### config.mk
export PLATFORM = ihp-sg13g2
export DESIGN_NAME = dcache_preloader
export DESIGN_NICKNAME = d
export VERILOG_FILES = /design/src/rtl/dcache_preloader.sv
export SDC_FILE = /design/constraint.sdc
export NUM_CORES = 1
export LEC_CHECK = 0
export ABC_AREA = 1
export BUFFER_PORTS_ARGS = -buffer_cell sg13g2_buf_2
export CAP_MARGIN = 20
export CORE_MARGIN = 22
export CORE_UTILIZATION = 41
export CTS_CLUSTER_SIZE = 6
export DETAILED_ROUTE_END_ITERATION = 10
export GPL_TIMING_DRIVEN = 0
export PLACE_DENSITY = 0.68
export RECOVER_POWER = 50
export SYNTH_ARGS = -nofsm -noshare
export SYNTH_HDL_FRONTEND = slang
export SYNTH_SLANG_ARGS = --single-unit
### constraint.sdc
create_clock -name clk -period 2.1 [get_ports clk]
set_input_delay 0.42 -clock clk [delete_from_list [all_inputs] [get_ports clk]]
set_output_delay 0.42 -clock clk [all_outputs]
set_load 0.005 [all_outputs]
### src/rtl/dcache_preloader.sv
// Streams bytes into 32-bit little-endian words, writes each word into the D-cache
// and reads it back one cycle later, flagging any readback mismatch.
module dcache_preloader #(
  parameter int DPW  = 32,
  parameter int CNTW = 16
) (
  input  logic            clk,
  input  logic            arst_n,
  input  logic            start,
  input  logic [DPW-1:0]  base_addr,
  input  logic [CNTW-1:0] word_count,
  input  logic            s_valid,
  input  logic [7:0]      s_data,
  output logic            s_ready,
  output logic            data_en,
  output logic [DPW-1:0]  input_addr,
  output logic [DPW-1:0]  input_data,
  input  logic [DPW-1:0]  output_check,
  output logic            busy,
  output logic            done,
  output logic            err_mismatch,
  output logic [CNTW-1:0] words_written,
  output logic [2:0]      dbg_state
);

  typedef enum logic [2:0] {
    IDLE    = 3'd0,
    COLLECT = 3'd1,
    WRITE   = 3'd2,
    CHECK   = 3'd3,
    DONE    = 3'd4
  } state_t;

  state_t          state_q, state_d;
  logic [DPW-1:0]  base_q, base_d;
  logic [CNTW-1:0] count_q, count_d;
  logic [CNTW-1:0] words_q, words_d;
  logic [1:0]      byte_cnt_q, byte_cnt_d;
  logic [23:0]     buf_q, buf_d;
  logic [DPW-1:0]  addr_q, addr_d;
  logic [DPW-1:0]  data_q, data_d;
  logic            err_q, err_d;

  // Handshake: a byte transfers on a rising edge where s_valid and s_ready are both high.
  always_comb begin
    state_d    = state_q;
    base_d     = base_q;
    count_d    = count_q;
    words_d    = words_q;
    byte_cnt_d = byte_cnt_q;
    buf_d      = buf_q;
    addr_d     = addr_q;
    data_d     = data_q;
    err_d      = err_q;
    case (state_q)
      IDLE: begin
        if (start) begin
          words_d    = '0;
          err_d      = 1'b0;
          byte_cnt_d = 2'd0;
          if (word_count != '0) begin
            base_d  = base_addr;
            count_d = word_count;
            state_d = COLLECT;
          end else begin
            state_d = DONE;
          end
        end
      end
      COLLECT: begin
        if (s_valid) begin
          byte_cnt_d = byte_cnt_q + 2'd1;
          case (byte_cnt_q)
            2'd0: buf_d[7:0]   = s_data;
            2'd1: buf_d[15:8]  = s_data;
            2'd2: buf_d[23:16] = s_data;
            default: begin
              data_d  = DPW'({s_data, buf_q});
              addr_d  = base_q + (DPW'(words_q) << 2);
              state_d = WRITE;
            end
          endcase
        end
      end
      WRITE: state_d = CHECK;
      CHECK: begin
        if (output_check != data_q) err_d = 1'b1;
        words_d = words_q + CNTW'(1);
        state_d = (words_q + CNTW'(1) == count_q) ? DONE : COLLECT;
      end
      DONE:    state_d = IDLE;
      default: state_d = IDLE;
    endcase
  end

  always_ff @(posedge clk) begin
    if (!arst_n) begin
      state_q    <= IDLE;
      base_q     <= '0;
      count_q    <= '0;
      words_q    <= '0;
      byte_cnt_q <= 2'd0;
      buf_q      <= '0;
      addr_q     <= '0;
      data_q     <= '0;
      err_q      <= 1'b0;
    end else begin
      state_q    <= state_d;
      base_q     <= base_d;
      count_q    <= count_d;
      words_q    <= words_d;
      byte_cnt_q <= byte_cnt_d;
      buf_q      <= buf_d;
      addr_q     <= addr_d;
      data_q     <= data_d;
      err_q      <= err_d;
    end
  end

  assign s_ready       = (state_q == COLLECT);
  assign data_en       = (state_q == WRITE);
  assign busy          = (state_q != IDLE);
  assign done          = (state_q == DONE);
  assign input_addr    = addr_q;
  assign input_data    = data_q;
  assign err_mismatch  = err_q;
  assign words_written = words_q;
  assign dbg_state     = state_q;

endmodule

### ihp-sg13g2_excerpts/config.mk
# Some lines of ihp-sg13g2/config.mk
# The design's config.mk overrides what is set with ?=.
export DONT_USE_CELLS += \
sg13g2_lgcp_1 \
sg13g2_sighold \
sg13g2_slgcp_1 \
sg13g2_dfrbp_2
export IO_PLACER_V ?= Metal2
export IO_PLACER_H ?= Metal3
export CORE_MARGIN ?= 17.5
export PLACE_DENSITY ?= 0.65
export MIN_ROUTING_LAYER    ?= Metal2
export MAX_ROUTING_LAYER    ?= Metal5
### ihp-sg13g2_excerpts/tech.lef
# Some lines of ihp-sg13g2/lef/sg13g2_tech.lef
LAYER Metal2
  TYPE ROUTING ;
  DIRECTION VERTICAL ;
  PITCH 0.48 ;
  WIDTH 0.20 ;
END Metal2
LAYER Metal3
  TYPE ROUTING ;
  DIRECTION HORIZONTAL ;
  PITCH 0.42 ;
  WIDTH 0.20 ;
END Metal3
LAYER Metal4
  TYPE ROUTING ;
  DIRECTION VERTICAL ;
  PITCH 0.48 ;
  WIDTH 0.20 ;
END Metal4
LAYER Metal5
  TYPE ROUTING ;
  DIRECTION HORIZONTAL ;
  PITCH 0.42 ;
  WIDTH 0.20 ;
END Metal5
# Some lines of ihp-sg13g2/lef/sg13g2_stdcell.lef
SITE CoreSite
  CLASS CORE ;
  SIZE 0.48 BY 3.78 ;
END CoreSite
### ihp-sg13g2_excerpts/setRC.tcl
# Some lines of ihp-sg13g2/setRC.tcl
# kohm/um and pF/um, for estimates until the routed wires are extracted.
set_layer_rc -layer Metal2 -resistance 2.53519E-03 -capacitance 1.69121E-04
set_layer_rc -layer Metal3 -resistance 1.54329E-03 -capacitance 1.82832E-04
set_layer_rc -layer Metal4 -resistance 6.31424E-04 -capacitance 1.66454E-04
set_layer_rc -layer Metal5 -resistance 6.84051E-04 -capacitance 8.57431E-05
set_wire_rc -signal -resistance 2.07259E-03 -capacitance 1.73072E-04
set_wire_rc -clock -resistance 2.48603E-03 -capacitance 1.44812E-04
### ihp-sg13g2_excerpts/cells.lib
/* Parts of the Liberty data used for synthesis and timing (excerpt, values as in the source).
   Cells: for some kinds of gate, the type with the most instances after synthesis of run 1. Some
   cells of the worst setup path after layout of run 1 are included. Some of that path's arcs have
   their delay table, with only the index points near the path's slews and loads. Other cells,
   attributes and tables are omitted. */
/* ihp-sg13g2/lib/sg13g2_stdcell_typ_1p20V_25C.lib */
library (sg13g2_stdcell_typ_1p20V_25C) {
  delay_model : table_lookup;
  capacitive_load_unit (1,pf);
  leakage_power_unit : "1pW";
  time_unit : "1ns";
  voltage_unit : "1V";
  nom_temperature : 25;
  nom_voltage : 1.2;
  operating_conditions (sg13g2_stdcell_typ_1p20V_25C) {
    process : 1;
    temperature : 25;
    voltage : 1.2;
  }
  lu_table_template (TIMING_DELAY_7x7ds1) {
    variable_1 : input_net_transition;
    variable_2 : total_output_net_capacitance;
  }
  cell (sg13g2_a21oi_1) {
    area : 9.072;
    cell_leakage_power : 114.477;
    pin (Y) {
      direction : "output";
      function : "!((A1*A2)+B1)";
      timing () {
        related_pin : "A1";
        timing_sense : negative_unate;
        timing_type : combinational;
        cell_rise (TIMING_DELAY_7x7ds1) {
          index_1 ("0.0186, 0.0966, 0.174");
          index_2 ("0.001, 0.0234, 0.039");
          values ( \
            "0.0469102, 0.178703, 0.268736", \
            "0.0726478, 0.211162, 0.301619", \
            "0.0867366, 0.238452, 0.33006" \
          );
        }
      }
    }
    pin (A1) {
      direction : "input";
      capacitance : 0.00301392;
    }
    pin (A2) {
      direction : "input";
      capacitance : 0.00304949;
    }
    pin (B1) {
      direction : "input";
      capacitance : 0.00287829;
    }
  }
  cell (sg13g2_buf_8) {
    area : 23.5872;
    pin (X) {
      direction : "output";
      function : "A";
      timing () {
        related_pin : "A";
        timing_sense : positive_unate;
        timing_type : combinational;
        cell_rise (TIMING_DELAY_7x7ds1) {
          index_1 ("0.0186, 0.0966, 0.174");
          index_2 ("0.001, 0.1872");
          values ( \
            "0.0558704, 0.128711", \
            "0.0936785, 0.167695", \
            "0.118276, 0.194256" \
          );
        }
      }
    }
    pin (A) {
      direction : "input";
      capacitance : 0.00856578;
    }
  }
  cell (sg13g2_dfrbpq_1) {
    area : 48.9888;
    cell_leakage_power : 510.516;
    pin (Q) {
      direction : "output";
      function : "IQ";
    }
    pin (CLK) {
      direction : "input";
      capacitance : 0.00276968;
    }
    pin (D) {
      direction : "input";
      capacitance : 0.00141962;
    }
    pin (RESET_B) {
      direction : "input";
      capacitance : 0.00508666;
    }
    ff (IQ,IQN) {
      clear : "RESET_B'";
      clocked_on : "CLK";
      next_state : "D";
    }
  }
  cell (sg13g2_dfrbpq_2) {
    area : 50.8032;
    pin (Q) {
      direction : "output";
      function : "IQ";
      timing () {
        related_pin : "CLK";
        timing_sense : non_unate;
        timing_type : rising_edge;
        cell_rise (TIMING_DELAY_7x7ds1) {
          index_1 ("0.0186, 0.0966, 0.174");
          index_2 ("0.001, 0.0468");
          values ( \
            "0.167479, 0.239245", \
            "0.205028, 0.276785", \
            "0.230715, 0.302456" \
          );
        }
      }
    }
    pin (CLK) {
      direction : "input";
      capacitance : 0.00277906;
    }
    pin (D) {
      direction : "input";
      capacitance : 0.00142328;
    }
    pin (RESET_B) {
      direction : "input";
      capacitance : 0.00513072;
    }
    ff (IQ,IQN) {
      clear : "RESET_B'";
      clocked_on : "CLK";
      next_state : "D";
    }
  }
  cell (sg13g2_inv_1) {
    area : 5.4432;
    cell_leakage_power : 63.0032;
    pin (Y) {
      direction : "output";
      function : "!(A)";
    }
    pin (A) {
      direction : "input";
      capacitance : 0.00286745;
    }
  }
  cell (sg13g2_nand2_1) {
    area : 7.2576;
    cell_leakage_power : 81.2456;
    pin (Y) {
      direction : "output";
      function : "!(A*B)";
    }
    pin (A) {
      direction : "input";
      capacitance : 0.00288593;
    }
    pin (B) {
      direction : "input";
      capacitance : 0.00297812;
    }
  }
  cell (sg13g2_nand2_2) {
    area : 10.8864;
    pin (Y) {
      direction : "output";
      function : "!(A*B)";
      timing () {
        related_pin : "A";
        timing_sense : negative_unate;
        timing_type : combinational;
        cell_rise (TIMING_DELAY_7x7ds1) {
          index_1 ("0.0186, 0.0966, 0.174, 0.3294");
          index_2 ("0.001, 0.0468");
          values ( \
            "0.0204448, 0.0866931", \
            "0.0389719, 0.129352", \
            "0.0479238, 0.162963", \
            "0.0586559, 0.215349" \
          );
        }
      }
    }
    pin (A) {
      direction : "input";
      capacitance : 0.00559162;
    }
    pin (B) {
      direction : "input";
      capacitance : 0.00571313;
    }
  }
  cell (sg13g2_nor2b_2) {
    area : 12.7008;
    pin (Y) {
      direction : "output";
      function : "!(A+!B_N)";
      timing () {
        related_pin : "A";
        timing_sense : negative_unate;
        timing_type : combinational;
        cell_rise (TIMING_DELAY_7x7ds1) {
          index_1 ("0.0966, 0.174, 0.3294");
          index_2 ("0.001, 0.0468");
          values ( \
            "0.0513053, 0.202243", \
            "0.0617032, 0.235822", \
            "0.0761514, 0.293664" \
          );
        }
      }
    }
    pin (A) {
      direction : "input";
      capacitance : 0.00567165;
    }
    pin (B_N) {
      direction : "input";
      capacitance : 0.00268047;
    }
  }
  cell (sg13g2_o21ai_1) {
    area : 9.072;
    cell_leakage_power : 126.64;
    pin (Y) {
      direction : "output";
      function : "!((A1+A2)*B1)";
    }
    pin (A1) {
      direction : "input";
      capacitance : 0.00337155;
    }
    pin (A2) {
      direction : "input";
      capacitance : 0.0033406;
    }
    pin (B1) {
      direction : "input";
      capacitance : 0.00320963;
    }
  }
}
# Word level (Yosys, flattened, before mapping)
# Index checks and enable logic that the tools add are counted.
[totals]
reg_bits = 158
in_bits = 92
out_inout_bits = 88
word_cells = 57
[classes]
addsub = 3
n_eq_ne = 12
muxes = 14
bitwise = 1
n_reduce_logical = 16
[ops]
columns = ["operator", "n"]
rows = [
  ["adder 32 x 18 -> 32 bit", 1],
  ["!= test 32 bit", 1],
  ["one-hot mux 16 bit (2 select lines)", 1],
  ["AND reduction 3 bit", 8],
  ["adder 16 x 1 -> 16 bit, second input constant", 1],
  ["== test 16 bit", 1],
  ["2-to-1 mux 16 bit", 1],
  ["nonzero test 16 bit", 1],
  ["2-to-1 mux 3 bit", 5],
  ["one-hot mux 3 bit (4 select lines)", 1],
  ["!= test 2 bit, second input constant", 4],
  ["== test 3 x 2 -> 1 bit, second input constant", 2],
  ["2-to-1 mux 2 bit", 2],
  ["one-hot mux 2 bit (2 select lines)", 1],
  ["nonzero test 2 bit", 2],
  ["== test 3 x 1 -> 1 bit, second input constant", 1],
  ["== test 3 bit, second input constant", 1],
  ["logical NOT 3 bit", 1],
  ["nonzero test 3 bit", 1],
  ["OR reduction 3 bit", 1],
  ["adder 2 x 1 -> 2 bit, second input constant", 1],
  ["== test 2 x 1 -> 1 bit, second input constant", 1],
  ["== test 2 bit, second input constant", 1],
  ["logical NOT 2 bit", 1],
  ["4 further kinds", 5],
]

# Logic depth before layout (Yosys ltp)
# Gate-level depths: netlist of run 1.
[logic_depth]
word_depth = 5
ltp_mapped = 25
ltp_nobuf = 23

# Least setup slack after synthesis of run 1
# No wires, ideal clock.
[synth_path]
path_type = "register to register"
startpoint = "register words_q[0], in the netlist words_written[0]"
endpoint = "register addr_q[31], in the netlist input_addr[31]"
t_arrival_ns = 1.840
setup_slack_ns = 0.143
stages_incl_launch_ff = 26
n_path_buf = 2
period_less_slack_ns = 1.957
cell_sequence = "dfrbpq_1 > buf_16 > nand2_2 > o21ai_1 > nand2_2 > nand3_1 > nand3_1 > nand2_2 > nand3_1 > nand2_2 > nand3_1 > nand2_2 > nand2_2 > nand2_2 > nand2_2 > nand2_2 > nand2_2 > nand2_2 > nand3_1 > nor2b_2 > buf_8 > nand3_1 > nand2_1 > nand2_2 > nor2b_2 > nor2b_1"
[synth_between]
elab_chain_cells = 1
[synth_rtl]
columns = ["item", "line_no", "rtl"]
rows = [
  ["start, declared", "37", "logic [CNTW-1:0] words_q, words_d;"],
  ["start signal, assigned", "111", "words_q <= words_d;"],
  ["adder 32 x 18 -> 32 bit", "79", "addr_d = base_q + (DPW'(words_q) << 2);"],
  ["end signal, assigned", "114", "addr_q <= addr_d;"],
  ["end, declared", "40", "logic [DPW-1:0] addr_q, addr_d;"],
]
# No other way between the ends.
# A chain may end at the register's enable or synchronous reset.

# Worst setup path after layout of run 1
[layout_path]
startpoint = "register words_q[0], in the netlist words_written[0]"
endpoint = "register addr_q[29], in the netlist input_addr[29]"
# Same word-level chain as after synthesis.

# Cells and area after synthesis of run 1, for the excerpt's cell types
[synth_cell_usage]
columns = ["lib_cell", "n", "total_area_um2"]
rows = [
  ["a21oi_1", 162, 1469.7],
  ["dfrbpq_1", 158, 7740.2],
  ["o21ai_1", 140, 1270.1],
  ["inv_1", 120, 653.2],
  ["nand2_1", 101, 733.0],
  ["nand2_2", 15, 163.3],
  ["nor2b_2", 5, 63.5],
  ["buf_8", 2, 47.2],
  ["types not in the excerpt (23)", 254, 2636.2],
  ["all cells", 957, 14776.3],
]

# Worst setup path after layout of run 1, arc by arc
# Loads are pin plus wire capacitance. Wire resistance can move a delay away from a plain table lookup.
[layout_launch]
path_type = "register to register"
launch_clock_arrival_ns = 0.3711
[layout_arcs]
columns = ["lib_cell", "pins", "edges", "wire_delay_in_ns", "input_transition_ns", "load_pF", "cell_delay_ns", "out_arrival_ns"]
rows = [
  ["dfrbpq_2", "CLK to Q", "rise to rise", 0.0000, 0.0261, 0.0169, 0.1959, 0.5670],
  ["nand2_2", "A to Y", "rise to fall", 0.0002, 0.0470, 0.0107, 0.0584, 0.6256],
  ["o21ai_1", "A1 to Y", "fall to rise", 0.0001, 0.0469, 0.0114, 0.1506, 0.7762],
  ["nand2_2", "A to Y", "rise to fall", 0.0001, 0.1432, 0.0079, 0.0761, 0.8525],
  ["nand3_1", "A to Y", "fall to rise", 0.0001, 0.0550, 0.0140, 0.0789, 0.9315],
  ["nand3_1", "A to Y", "rise to fall", 0.0002, 0.0849, 0.0080, 0.1113, 1.0430],
  ["buf_2", "A to X", "fall to fall", 0.0000, 0.0950, 0.0086, 0.1070, 1.1500],
  ["nand2_2", "B to Y", "fall to rise", 0.0001, 0.0284, 0.0084, 0.0386, 1.1886],
  ["nand3_1", "A to Y", "rise to fall", 0.0001, 0.0312, 0.0165, 0.1434, 1.3321],
  ["nand2_2", "A to Y", "fall to rise", 0.0004, 0.1552, 0.0089, 0.0646, 1.3971],
  ["nand3_1", "A to Y", "rise to fall", 0.0001, 0.0512, 0.0092, 0.1064, 1.5036],
  ["nand2_2", "A to Y", "fall to rise", 0.0001, 0.1004, 0.0157, 0.0688, 1.5726],
  ["nand2_2", "A to Y", "rise to fall", 0.0001, 0.0544, 0.0082, 0.0545, 1.6272],
  ["nand2_2", "A to Y", "fall to rise", 0.0001, 0.0414, 0.0109, 0.0417, 1.6690],
  ["nand2_2", "A to Y", "rise to fall", 0.0001, 0.0367, 0.0060, 0.0441, 1.7132],
  ["nand2_2", "A to Y", "fall to rise", 0.0000, 0.0356, 0.0105, 0.0393, 1.7525],
  ["nand2_2", "A to Y", "rise to fall", 0.0001, 0.0366, 0.0068, 0.0459, 1.7986],
  ["nand2_2", "A to Y", "fall to rise", 0.0001, 0.0359, 0.0155, 0.0471, 1.8457],
  ["nand3_1", "A to Y", "rise to fall", 0.0002, 0.0445, 0.0158, 0.1447, 1.9906],
  ["nor2b_2", "A to Y", "fall to rise", 0.0004, 0.1545, 0.0137, 0.1058, 2.0968],
  ["buf_8", "A to X", "rise to rise", 0.0002, 0.0910, 0.0352, 0.1044, 2.2013],
  ["nand3_1", "A to Y", "rise to fall", 0.0005, 0.0330, 0.0104, 0.1067, 2.3085],
  ["nand2_1", "A to Y", "fall to rise", 0.0002, 0.1080, 0.0037, 0.0560, 2.3647],
  ["nand2_1", "A to Y", "rise to fall", 0.0000, 0.0424, 0.0047, 0.0535, 2.4182],
  ["a21oi_1", "A1 to Y", "fall to rise", 0.0000, 0.0416, 0.0020, 0.0608, 2.4790],
]
[layout_path_end]
t_arrival_ns = 2.4790
t_required_ns = 2.3512
setup_slack_ns = -0.1278

==> flow_summary.html, run 1 <==
<table>
<tr><th>Metric</th><th>Value</th></tr>
<tr><th colspan="2">Run status</th></tr>
<tr><td>Status</td><td>finished with violations</td></tr>
<tr><td>Violated checks</td><td>fanout limit, setup timing</td></tr>
<tr><th colspan="2">Routing</th></tr>
<tr><td>Average wire length per cell after detail routing</td><td>26.7 µm</td></tr>
<tr><td>Number of vias after detailed routing</td><td>8038</td></tr>
<tr><td>Wire length after detailed routing</td><td>40.2 mm</td></tr>
<tr><td>Number of vias per cell</td><td>5.35</td></tr>
<tr><td>Violation count after the first detailed-routing iteration</td><td>428</td></tr>
<tr><td>DRC violation count after routing</td><td>0</td></tr>
<tr><td>Routed wl Metal3</td><td>17.7 mm</td></tr>
<tr><td>Number of routed nets with antenna violations</td><td>0</td></tr>
<tr><td>WL Metal4</td><td>1.16 mm</td></tr>
<tr><td>First-pass detailed-route iteration total</td><td>5</td></tr>
<tr><td>Highest layer used for signal routing</td><td>Metal4</td></tr>
<tr><td>Metal2 routed wirelength after detailed routing</td><td>21.3 mm</td></tr>
<tr><th colspan="2">Timing</th></tr>
<tr><td>Maximum achievable frequency</td><td>449 MHz</td></tr>
<tr><td>Number of max-fanout violations in the final report</td><td>1</td></tr>
<tr><td>Min cycle time layout</td><td>2230 ps</td></tr>
<tr><td>Final Max Slew Viols</td><td>0</td></tr>
<tr><td>RSZ-0062 raised after global routing</td><td>yes</td></tr>
<tr><td>Slew at the pin closest to its max-slew limit</td><td>361 ps</td></tr>
<tr><td>Final hold violation count</td><td>0</td></tr>
<tr><td>Endpoints failing setup</td><td>15</td></tr>
<tr><td>Relative max-transition margin</td><td>0.856</td></tr>
<tr><td>Clock Skews</td><td>7.82 ps</td></tr>
<tr><td>Share of the clock period used by the worst path</td><td>1.06</td></tr>
<tr><td>Sum Neg Setup Slack</td><td>-1220 ps</td></tr>
<tr><td>Hold_ws</td><td>250 ps</td></tr>
<tr><td>Setup ws final</td><td>-128 ps</td></tr>
<tr><th colspan="2">Worst setup path</th></tr>
<tr><td>Origin of the critical flop-to-flop path</td><td>words_written[0]</td></tr>
<tr><td>Classification of the worst setup path</td><td>reg2reg</td></tr>
<tr><td>Worst-case register-to-register setup slack</td><td>-130 ps</td></tr>
<tr><td>Arrival time of data at the critical path endpoint</td><td>2480 ps</td></tr>
<tr><td>Peak fanout along the critical path</td><td>7</td></tr>
<tr><td>Cells on worst reg2reg path</td><td>24</td></tr>
<tr><td>Critical path required time</td><td>2350 ps</td></tr>
<tr><td>Reg-to-Reg End</td><td>input_addr[29]</td></tr>
<tr><td>Launching element type of the critical path</td><td>flop</td></tr>
<tr><td>Worst Setup End Kind</td><td>flop</td></tr>
<tr><th colspan="2">Floorplanning</th></tr>
<tr><td>DIE WIDTH</td><td>234 µm</td></tr>
<tr><td>Vert. Die Dim</td><td>234 µm</td></tr>
<tr><td>Total number of tap cells</td><td>0</td></tr>
<tr><td>Total I/O pin count</td><td>180</td></tr>
<tr><td>Initial core utilization</td><td>0.412</td></tr>
<tr><td>DIE AREA</td><td>54700 µm²</td></tr>
<tr><td>Floorplan Core Area</td><td>35800 µm²</td></tr>
<tr><td># rows</td><td>50</td></tr>
<tr><th colspan="2">Global route</th></tr>
<tr><td>GRT Residual Overflow</td><td>0</td></tr>
<tr><td>Number of global-route vias before repair</td><td>8122</td></tr>
<tr><td>Antenna violations before repair</td><td>0</td></tr>
<tr><td>Pin count of the biggest net entering global routing</td><td>17</td></tr>
<tr><td>GR Util All Layers</td><td>0.0979</td></tr>
<tr><td>Global-route wire length before repair</td><td>59.5 mm</td></tr>
<tr><th colspan="2">Synth</th></tr>
<tr><td>Dominant cells by area after synthesis</td><td>sg13g2_dfrbpq_1 (52%), sg13g2_a21oi_1 (9.9%), sg13g2_o21ai_1 (8.6%), sg13g2_xnor2_1 (5.2%), sg13g2_nand2_1 (5.0%)</td></tr>
<tr><td>Total standard cell area after synthesis</td><td>14800 µm²</td></tr>
<tr><td>Part of the Yosys area used for sequential elements</td><td>0.524</td></tr>
<tr><td>Ys Warns</td><td>1</td></tr>
<tr><td>Cell type with the highest aggregate area in the netlist</td><td>sg13g2_dfrbpq_1</td></tr>
<tr><td>Register bit count reported by yosys</td><td>158</td></tr>
<tr><td>Number of distinct library cell variants in the gate-level netlist after synthesis</td><td>31</td></tr>
<tr><td>Share of the synthesized area in the top cell type</td><td>0.524</td></tr>
<tr><td>Post-Syn Area per Cell</td><td>15.4 µm²</td></tr>
<tr><td>Synth Instances</td><td>957</td></tr>
<tr><th colspan="2">Clocking</th></tr>
<tr><td>Cell at the root of the clock tree</td><td>sg13g2_buf_8</td></tr>
<tr><td>Number of sinks handled by clock tree synthesis</td><td>158</td></tr>
<tr><td>Clock tree from TritonCTS</td><td>done</td></tr>
<tr><td>Clock buffer count from CTS</td><td>49</td></tr>
<tr><td>Clock slew seen by the registers of the worst setup and hold paths</td><td>30 ps</td></tr>
<tr><td>Clk buf depth</td><td>3</td></tr>
<tr><td>H-tree depth reported by CTS</td><td>5</td></tr>
<tr><td>Clock latency of the later-clocked register in the worst-skew pair</td><td>380 ps</td></tr>
<tr><th colspan="2">Layout</th></tr>
<tr><td>NumNets Final</td><td>1594</td></tr>
<tr><td>Most frequent cells in the layout</td><td>sg13g2_buf_1 (195), sg13g2_buf_2 (190), sg13g2_tiehi (158), sg13g2_a21oi_1 (156), sg13g2_dfrbpq_1 (154)</td></tr>
<tr><td>Proportion of layout cells with a drive suffix above 1</td><td>0.200</td></tr>
<tr><td>Most common library cell in the layout ignoring fill and taps</td><td>sg13g2_buf_1</td></tr>
<tr><td>Antenna diode instance count</td><td>0</td></tr>
<tr><td>Post-route cell area</td><td>20400 µm²</td></tr>
<tr><td>Area added between synthesis and finish</td><td>37.7%</td></tr>
<tr><th colspan="2">Power and ir drop</th></tr>
<tr><td>Power density over cell area</td><td>460 nW/µm²</td></tr>
<tr><td>Static power due to leakage</td><td>1.07 µW</td></tr>
<tr><td>Power Total</td><td>9360 µW</td></tr>
<tr><td>Peak ir drop on the vdd network</td><td>0.00787 V</td></tr>
<tr><th colspan="2">Min path</th></tr>
<tr><td>Hold Crit Class</td><td>in2reg</td></tr>
<tr><td>Worst Hold Endpoint</td><td>base_q[14]</td></tr>
<tr><td>Min-Delay Startpoint</td><td>base_addr[14]</td></tr>
<tr><td>Hold Path Cell Cnt</td><td>3</td></tr>
<tr><th colspan="2">Place</th></tr>
<tr><td>Count of port buffers added during placement</td><td>178</td></tr>
<tr><td>Setup Slack @ Placement</td><td>-272 ps</td></tr>
<tr><td>Weighted congestion at the end of routability-driven global placement</td><td>0.577</td></tr>
<tr><td>DP Wirelength</td><td>31.2 mm</td></tr>
<tr><td>Placed Instance Area</td><td>17900 µm²</td></tr>
<tr><th colspan="2">Flow run</th></tr>
<tr><td>Max-cap violations</td><td>0</td></tr>
</table>
==> timing repair <==
action                                 4_1_cts  5_1_grt
endpoints found under the hold margin        0        0
setup endpoints to repair                   14       66
gates resized for setup                     10       41
hold buffers                                 0        0
setup buffers                              130       27
pin swaps                                   20       27
cloned                                       0        0
==> report_power, final <==
group | internal (µW) | switching [µW]
clock network | 2260 | 1030
logic | 466 | 863
registers | 4610 | 124
==> registers in the layout, summed over array words and instances (netlist names) <==
name           count
base_q            32
words_written     16
byte_cnt_q         2
err_mismatch       1
input_addr        32
input_data        32
buf_q             24
dbg_state          3
count_q           16
==> stage by stage <==
step / cells / util
after global routing: 1502 / 0.568
after global placement: 1292 / 0.489
final: 1502 / 0.568
after floorplan: 1114 / -
after CTS: 1519 / 0.568
after detailed placement: 1338 / 0.499
==> cell type report <==
| cell class | instances | area, µm² |
|---|---|---|
| clock buffer | 49 | 1500 |
| sequential | 158 | 7750 |
| multi-input combinational | 624 | 6040 |
| timing repair buffer | 339 | 2850 |
| buffer | 50 | 379 |
| tie | 158 | 1150 |
| inverter | 122 | 675 |
| fill | 2040 | 15500 |
| clock inverter | 2 | 10.9 |
==> Yosys cell counts, drive strengths merged <==
| library cell | instances |
|---|---|
| dfrbpq | 158 |
| and4 | 1 |
| buf | 52 |
| nand2b | 23 |
| nor3 | 12 |
| nor2b | 12 |
| o21ai | 140 |
| xnor2 | 53 |
| and2 | 1 |
| and3 | 1 |
| xor2 | 17 |
| a22oi | 4 |
| a21o | 1 |
| nand3b | 1 |
| nor2 | 39 |
| inv | 122 |
| nand2 | 116 |
| tiehi | 1 |
| nand4 | 10 |
| nor4 | 10 |
| nand3 | 20 |
| a21oi | 163 |
==> logic make-up (layout without fill, tap and decap cells) <==
family | count (synthesis) | count (layout) | synth area share
AND/OR/NAND/NOR | 246 | 246 | 0.141
XOR/XNOR | 70 | 70 | 0.0688
AO/OA/AOI/OAI | 308 | 308 | 0.190
flip-flops | 158 | 158 | 0.524
other | 1 | 158 | 0.000491
buffers and inverters | 174 | 562 | 0.0758
==> per-layer routing <==
layer	global-route usage	vias to the layer above
Metal1	-	4216
Metal4	0.00233	0
Metal5	0	-
Metal3	0.152	202
Metal2	0.248	3620
==> worst max path at each step <==
stage,endpoint,slack [ps],start,cells past startpoint
after floorplan,input_addr[31],140,words_written[0],25
after global placement,dbg_state[0],-240,words_written[0],18
after detailed placement,input_addr[27],-270,words_written[0],24
after CTS,input_addr[31],-130,words_written[0],25
after global routing,input_addr[31],-310,base_q[3],25
final,input_addr[29],-130,words_written[0],24
==> worst max-delay path, cell delays in order (launching register included) <==
cell	delay [ps]
sg13g2_dfrbpq_2	200
sg13g2_nand2_2	60
sg13g2_o21ai_1	150
sg13g2_nand2_2	80
sg13g2_nand3_1	80
sg13g2_nand3_1	110
sg13g2_buf_2	110
sg13g2_nand2_2	40
sg13g2_nand3_1	140
sg13g2_nand2_2	60
sg13g2_nand3_1	110
sg13g2_nand2_2	70
sg13g2_nand2_2	50
sg13g2_nand2_2	40
sg13g2_nand2_2	40
sg13g2_nand2_2	40
sg13g2_nand2_2	50
sg13g2_nand2_2	50
sg13g2_nand3_1	140
sg13g2_nor2b_2	110
sg13g2_buf_8	100
sg13g2_nand3_1	110
sg13g2_nand2_1	60
sg13g2_nand2_1	50
sg13g2_a21oi_1	60
Power figures use the tool's default switching activity.
==> run 2: changes to the inputs <==
--- a/config.mk
+++ b/config.mk
@@ -11,3 +11,3 @@
 export CORE_MARGIN = 22
-export CORE_UTILIZATION = 41
+export CORE_UTILIZATION = 35
 export CTS_CLUSTER_SIZE = 6
@@ -15,3 +15,3 @@
 export GPL_TIMING_DRIVEN = 0
-export PLACE_DENSITY = 0.68
+export PLACE_DENSITY = 0.6
 export RECOVER_POWER = 50
==> constraint.sdc (replaced) <==
create_clock -name clk -period 2.1 [get_ports clk]
set_input_delay 0.105 -clock clk [delete_from_list [all_inputs] [get_ports clk]]
set_output_delay 0.105 -clock clk [all_outputs]
set_load 0.005 [all_outputs]
==> run 2 against run 1 <==
The flow still finishes with violations (fanout limit, setup timing). Total power rose by 0.32%. Setup slack improved by 110 ps. Combinational power rose by 3%. First-iteration DRC count down 14%. Non-clock buffer count is 32 higher. Global-route usage shrank 1.2 points. Count of clock-buffer cells in the layout unchanged. Sequential power about the same. Cell count grew 2.1%. Die area is 14% higher. Register-to-register slack better by 110 ps. Critical endpoint is now input_addr[9].
==> flow_summary.html, run 2 (synthesized netlist as in run 1, its figures left out) <==
<table>
<tr><th>Metric</th><th>Value</th></tr>
<tr><th colspan="2">Floorplanning</th></tr>
<tr><td>DIE WIDTH</td><td>249 µm (was 234 µm)</td></tr>
<tr><td>Total number of tap cells</td><td>0 (unchanged)</td></tr>
<tr><td>Vert. Die Dim</td><td>249 µm (was 234 µm)</td></tr>
<tr><td>Initial core utilization</td><td>0.353 (was 0.412)</td></tr>
<tr><td># rows</td><td>54 (was 50)</td></tr>
<tr><td>Floorplan Core Area</td><td>41800 µm² (was 35800 µm²)</td></tr>
<tr><td>Total I/O pin count</td><td>180 (unchanged)</td></tr>
<tr><td>DIE AREA</td><td>62200 µm² (was 54700 µm²)</td></tr>
<tr><th colspan="2">Routing</th></tr>
<tr><td>Number of routed nets with antenna violations</td><td>0 (unchanged)</td></tr>
<tr><td>First-pass detailed-route iteration total</td><td>5 (unchanged)</td></tr>
<tr><td>Wire length after detailed routing</td><td>40.2 mm (about the same)</td></tr>
<tr><td>Average wire length per cell after detail routing</td><td>26.2 µm (was 26.7 µm)</td></tr>
<tr><td>DRC violation count after routing</td><td>0 (unchanged)</td></tr>
<tr><td>Number of vias per cell</td><td>5.17 (was 5.35)</td></tr>
<tr><td>Number of vias after detailed routing</td><td>7938 (was 8038)</td></tr>
<tr><td>Violation count after the first detailed-routing iteration</td><td>368 (was 428)</td></tr>
<tr><th colspan="2">Timing</th></tr>
<tr><td>Number of max-fanout violations in the final report</td><td>1 (unchanged)</td></tr>
<tr><td>Maximum achievable frequency</td><td>472 MHz (was 449 MHz)</td></tr>
<tr><td>Share of the clock period used by the worst path</td><td>1.01 (was 1.06)</td></tr>
<tr><td>RSZ-0062 raised after global routing</td><td>yes (unchanged)</td></tr>
<tr><td>Endpoints failing setup</td><td>1 (was 15)</td></tr>
<tr><td>Final Max Slew Viols</td><td>0 (unchanged)</td></tr>
<tr><td>Min cycle time layout</td><td>2120 ps (was 2230 ps)</td></tr>
<tr><td>Final hold violation count</td><td>0 (unchanged)</td></tr>
<tr><td>Relative max-transition margin</td><td>0.859 (was 0.856)</td></tr>
<tr><td>Setup ws final</td><td>-18.6 ps (was -128 ps)</td></tr>
<tr><td>Slew at the pin closest to its max-slew limit</td><td>353 ps (was 361 ps)</td></tr>
<tr><td>Clock Skews</td><td>5.39 ps (was 7.82 ps)</td></tr>
<tr><th colspan="2">Clocking</th></tr>
<tr><td>Cell at the root of the clock tree</td><td>sg13g2_buf_8 (unchanged)</td></tr>
<tr><td>Clock buffer count from CTS</td><td>49 (unchanged)</td></tr>
<tr><td>Clock latency of the later-clocked register in the worst-skew pair</td><td>370 ps (was 380 ps)</td></tr>
<tr><td>H-tree depth reported by CTS</td><td>5 (unchanged)</td></tr>
<tr><td>Clock tree from TritonCTS</td><td>done (unchanged)</td></tr>
<tr><td>Clock slew seen by the registers of the worst setup and hold paths</td><td>30 ps (about the same)</td></tr>
<tr><td>Number of sinks handled by clock tree synthesis</td><td>158 (unchanged)</td></tr>
<tr><td>Clk buf depth</td><td>3 (unchanged)</td></tr>
<tr><th colspan="2">Worst setup path</th></tr>
<tr><td>Origin of the critical flop-to-flop path</td><td>words_written[0] (unchanged)</td></tr>
<tr><td>Worst-case register-to-register setup slack</td><td>-20 ps (was -130 ps)</td></tr>
<tr><td>Launching element type of the critical path</td><td>flop (unchanged)</td></tr>
<tr><td>Largest delay share family, worst path</td><td>buffers and inverters (was simple AND/OR/NAND/NOR gates)</td></tr>
<tr><td>Worst Setup End Kind</td><td>flop (unchanged)</td></tr>
<tr><td>Critical path required time</td><td>2340 ps (was 2350 ps)</td></tr>
<tr><td>Number of logic stages on the critical path including buffering</td><td>23 (was 24)</td></tr>
<tr><td>Critical path buffer and inverter count</td><td>12 (was 2)</td></tr>
<tr><td>Cells on worst reg2reg path</td><td>23 (was 24)</td></tr>
<tr><td>Most used cell along the critical path</td><td>sg13g2_buf_1 (was sg13g2_nand2_2)</td></tr>
<tr><td>Max stage delay cell, worst path</td><td>sg13g2_dfrbpq_2 (unchanged)</td></tr>
<tr><td>Reg-to-Reg End</td><td>input_addr[9] (was input_addr[29])</td></tr>
<tr><td>Arrival time of data at the critical path endpoint</td><td>2360 ps (was 2480 ps)</td></tr>
<tr><td>Classification of the worst setup path</td><td>reg2reg (unchanged)</td></tr>
<tr><td>Peak fanout along the critical path</td><td>4 (was 7)</td></tr>
<tr><td>Largest stage delay on the critical path</td><td>200 ps (about the same)</td></tr>
<tr><td>Worst path cell trace</td><td>nand2_2 -&gt; o21ai_1 -&gt; nand2_2 -&gt; nand2_1 -&gt; nand2_1 -&gt; nand3_1 -&gt; nand2_2 -&gt; o21ai_1 -&gt; buf_1 -&gt; buf_1 -&gt; buf_1 -&gt; buf_1 -&gt; buf_1 -&gt; buf_1 -&gt; buf_1 -&gt; buf_1 -&gt; buf_1 -&gt; buf_1 -&gt; buf_1 -&gt; buf_1 -&gt; nand2_1 -&gt; xnor2_1 -&gt; a21oi_1 (was nand2_2 -&gt; o21ai_1 -&gt; nand2_2 -&gt; nand3_1 -&gt; nand3_1 -&gt; buf_2 -&gt; nand2_2 -&gt; nand3_1 -&gt; nand2_2 -&gt; nand3_1 -&gt; nand2_2 -&gt; nand2_2 -&gt; nand2_2 -&gt; nand2_2 -&gt; nand2_2 -&gt; nand2_2 -&gt; nand2_2 -&gt; nand3_1 -&gt; nor2b_2 -&gt; buf_8 -&gt; nand3_1 -&gt; nand2_1 -&gt; nand2_1 -&gt; a21oi_1)</td></tr>
<tr><th colspan="2">Run status</th></tr>
<tr><td>Status</td><td>finished with violations (unchanged)</td></tr>
<tr><td>Violated checks</td><td>fanout limit, setup timing (unchanged)</td></tr>
<tr><th colspan="2">Place</th></tr>
<tr><td>Count of port buffers added during placement</td><td>178 (unchanged)</td></tr>
<tr><td>Setup Slack @ Placement</td><td>-243 ps (was -272 ps)</td></tr>
<tr><td>Weighted congestion at the end of routability-driven global placement</td><td>0.561 (was 0.577)</td></tr>
<tr><td>DP Wirelength</td><td>31.8 mm (was 31.2 mm)</td></tr>
<tr><td>Placed Instance Area</td><td>17900 µm² (unchanged)</td></tr>
<tr><th colspan="2">Power and ir drop</th></tr>
<tr><td>Internal Pwr Total</td><td>7380 µW (was 7340 µW)</td></tr>
<tr><td>Sequential share of power</td><td>0.504 (was 0.506)</td></tr>
<tr><td>Static power due to leakage</td><td>1.42 µW (was 1.07 µW)</td></tr>
<tr><td>P_sw</td><td>2010 µW (was 2020 µW)</td></tr>
<tr><td>Share of total power in the clock network</td><td>0.350 (was 0.352)</td></tr>
<tr><td>Comb power frac</td><td>0.146 (was 0.142)</td></tr>
<tr><td>Fraction of power spent switching nets</td><td>0.214 (was 0.216)</td></tr>
<tr><td>Peak ir drop on the vdd network</td><td>0.00969 V (was 0.00787 V)</td></tr>
<tr><td>Power density over cell area</td><td>450 nW/µm² (was 460 nW/µm²)</td></tr>
<tr><th colspan="2">Layout</th></tr>
<tr><td>Proportion of layout cells with a drive suffix above 1</td><td>0.142 (was 0.200)</td></tr>
<tr><td>NumNets Final</td><td>1626 (was 1594)</td></tr>
<tr><td>Antenna diode instance count</td><td>0 (unchanged)</td></tr>
<tr><td>Area added between synthesis and finish</td><td>41.3% (was 37.7%)</td></tr>
<tr><td>Post-route cell area</td><td>20900 µm² (was 20400 µm²)</td></tr>
<tr><td>Most common library cell in the layout ignoring fill and taps</td><td>sg13g2_buf_1 (unchanged)</td></tr>
<tr><td>Most frequent cells in the layout</td><td>sg13g2_buf_1 (243), sg13g2_tiehi (158), sg13g2_a21oi_1 (157), sg13g2_dfrbpq_1 (154), sg13g2_o21ai_1 (140) (was sg13g2_buf_1 (195), sg13g2_buf_2 (190), sg13g2_tiehi (158), sg13g2_a21oi_1 (156), sg13g2_dfrbpq_1 (154))</td></tr>
<tr><th colspan="2">Global route</th></tr>
<tr><td>GR Util All Layers</td><td>0.0857 (was 0.0979)</td></tr>
<tr><td>Pin count of the biggest net entering global routing</td><td>17 (unchanged)</td></tr>
<tr><td>Global-route wire length before repair</td><td>59.1 mm (was 59.5 mm)</td></tr>
<tr><td>GRT Residual Overflow</td><td>0 (unchanged)</td></tr>
<tr><td>Antenna violations before repair</td><td>0 (unchanged)</td></tr>
<tr><td>Number of global-route vias before repair</td><td>8068 (was 8122)</td></tr>
<tr><th colspan="2">Min path</th></tr>
<tr><td>Hold Crit Class</td><td>in2reg (unchanged)</td></tr>
<tr><td>Min-Delay Startpoint</td><td>base_addr[31] (was base_addr[14])</td></tr>
<tr><td>Worst Hold Endpoint</td><td>base_q[31] (was base_q[14])</td></tr>
<tr><td>Hold Path Cell Cnt</td><td>3 (unchanged)</td></tr>
<tr><th colspan="2">Flow run</th></tr>
<tr><td>Max-cap violations</td><td>0 (unchanged)</td></tr>
</table>
-- run 2: tightest hold or removal path, delay by kind of cell --
kind | cells | cell delay [ps]
buffers and inverters | 1 | 50
AO/OA/AOI/OAI | 2 | 180
-- run 2: worst max-delay path by stage --
stage                     startpoint        endpoint  slack, ps
floorplan           words_written[0]  input_addr[31]        140
global placement    words_written[0]  input_addr[29]       -220
detailed placement  words_written[0]    dbg_state[0]       -240
CTS                 words_written[0]  input_addr[30]        -30
global route        words_written[0]  input_addr[30]       -220
finish              words_written[0]   input_addr[9]        -20
-- run 2: cell type report --
class | count | area (µm²)
fill | 2528 | 21000
sequential | 158 | 7750
multi-input combinational | 624 | 5990
timing repair buffer | 371 | 3420
clock buffer | 49 | 1500
tie | 158 | 1150
inverter | 122 | 673
buffer | 50 | 379
clock inverter | 2 | 10.9
-- run 2: metal layers --
metal   up-vias  part of all wire  routed length (µm)  track usage
Metal1     4283                 -                   -            -
Metal2     3496              0.52               20900        0.208
Metal3      151              0.45               18300        0.141
Metal4        8             0.022                 890      0.00120
Metal5        -            0.0021                  85            0
-- run 2: power groups by stage --
stage | Sequential [µW] | Clock, µW | Combinational [µW]
2_1_floorplan | 4740 | 0 | 808
3_3_place_gp | 4750 | 0 | 1210
3_5_place_dp | 4760 | 0 | 1290
4_1_cts | 4730 | 3320 | 1370
5_1_grt | 4760 | 3470 | 1540
6_report | 4730 | 3290 | 1370
-- run 2: per-stage QoR --
step | hold WS (ps) | std cells | utilization | total power [µW] | setup TNS, ps
after floorplan | 245 | 1114 | - | 5540 | 0
after global placement | 275 | 1292 | 0.419 | 5960 | -2010
after detailed placement | 279 | 1338 | 0.427 | 6050 | -3330
after CTS | 18.6 | 1514 | 0.498 | 9420 | -124
after global routing | 51.1 | 1534 | 0.499 | 9770 | -3200
final | 36.2 | 1534 | 0.499 | 9390 | -18.6
-- run 2: repair_timing --
action	in CTS	in global routing
hold buffers	55	0
pin swaps	10	19
endpoints found under the setup margin	14	42
setup buffers	70	56
hold endpoints to repair	72	0
resized for setup	7	20
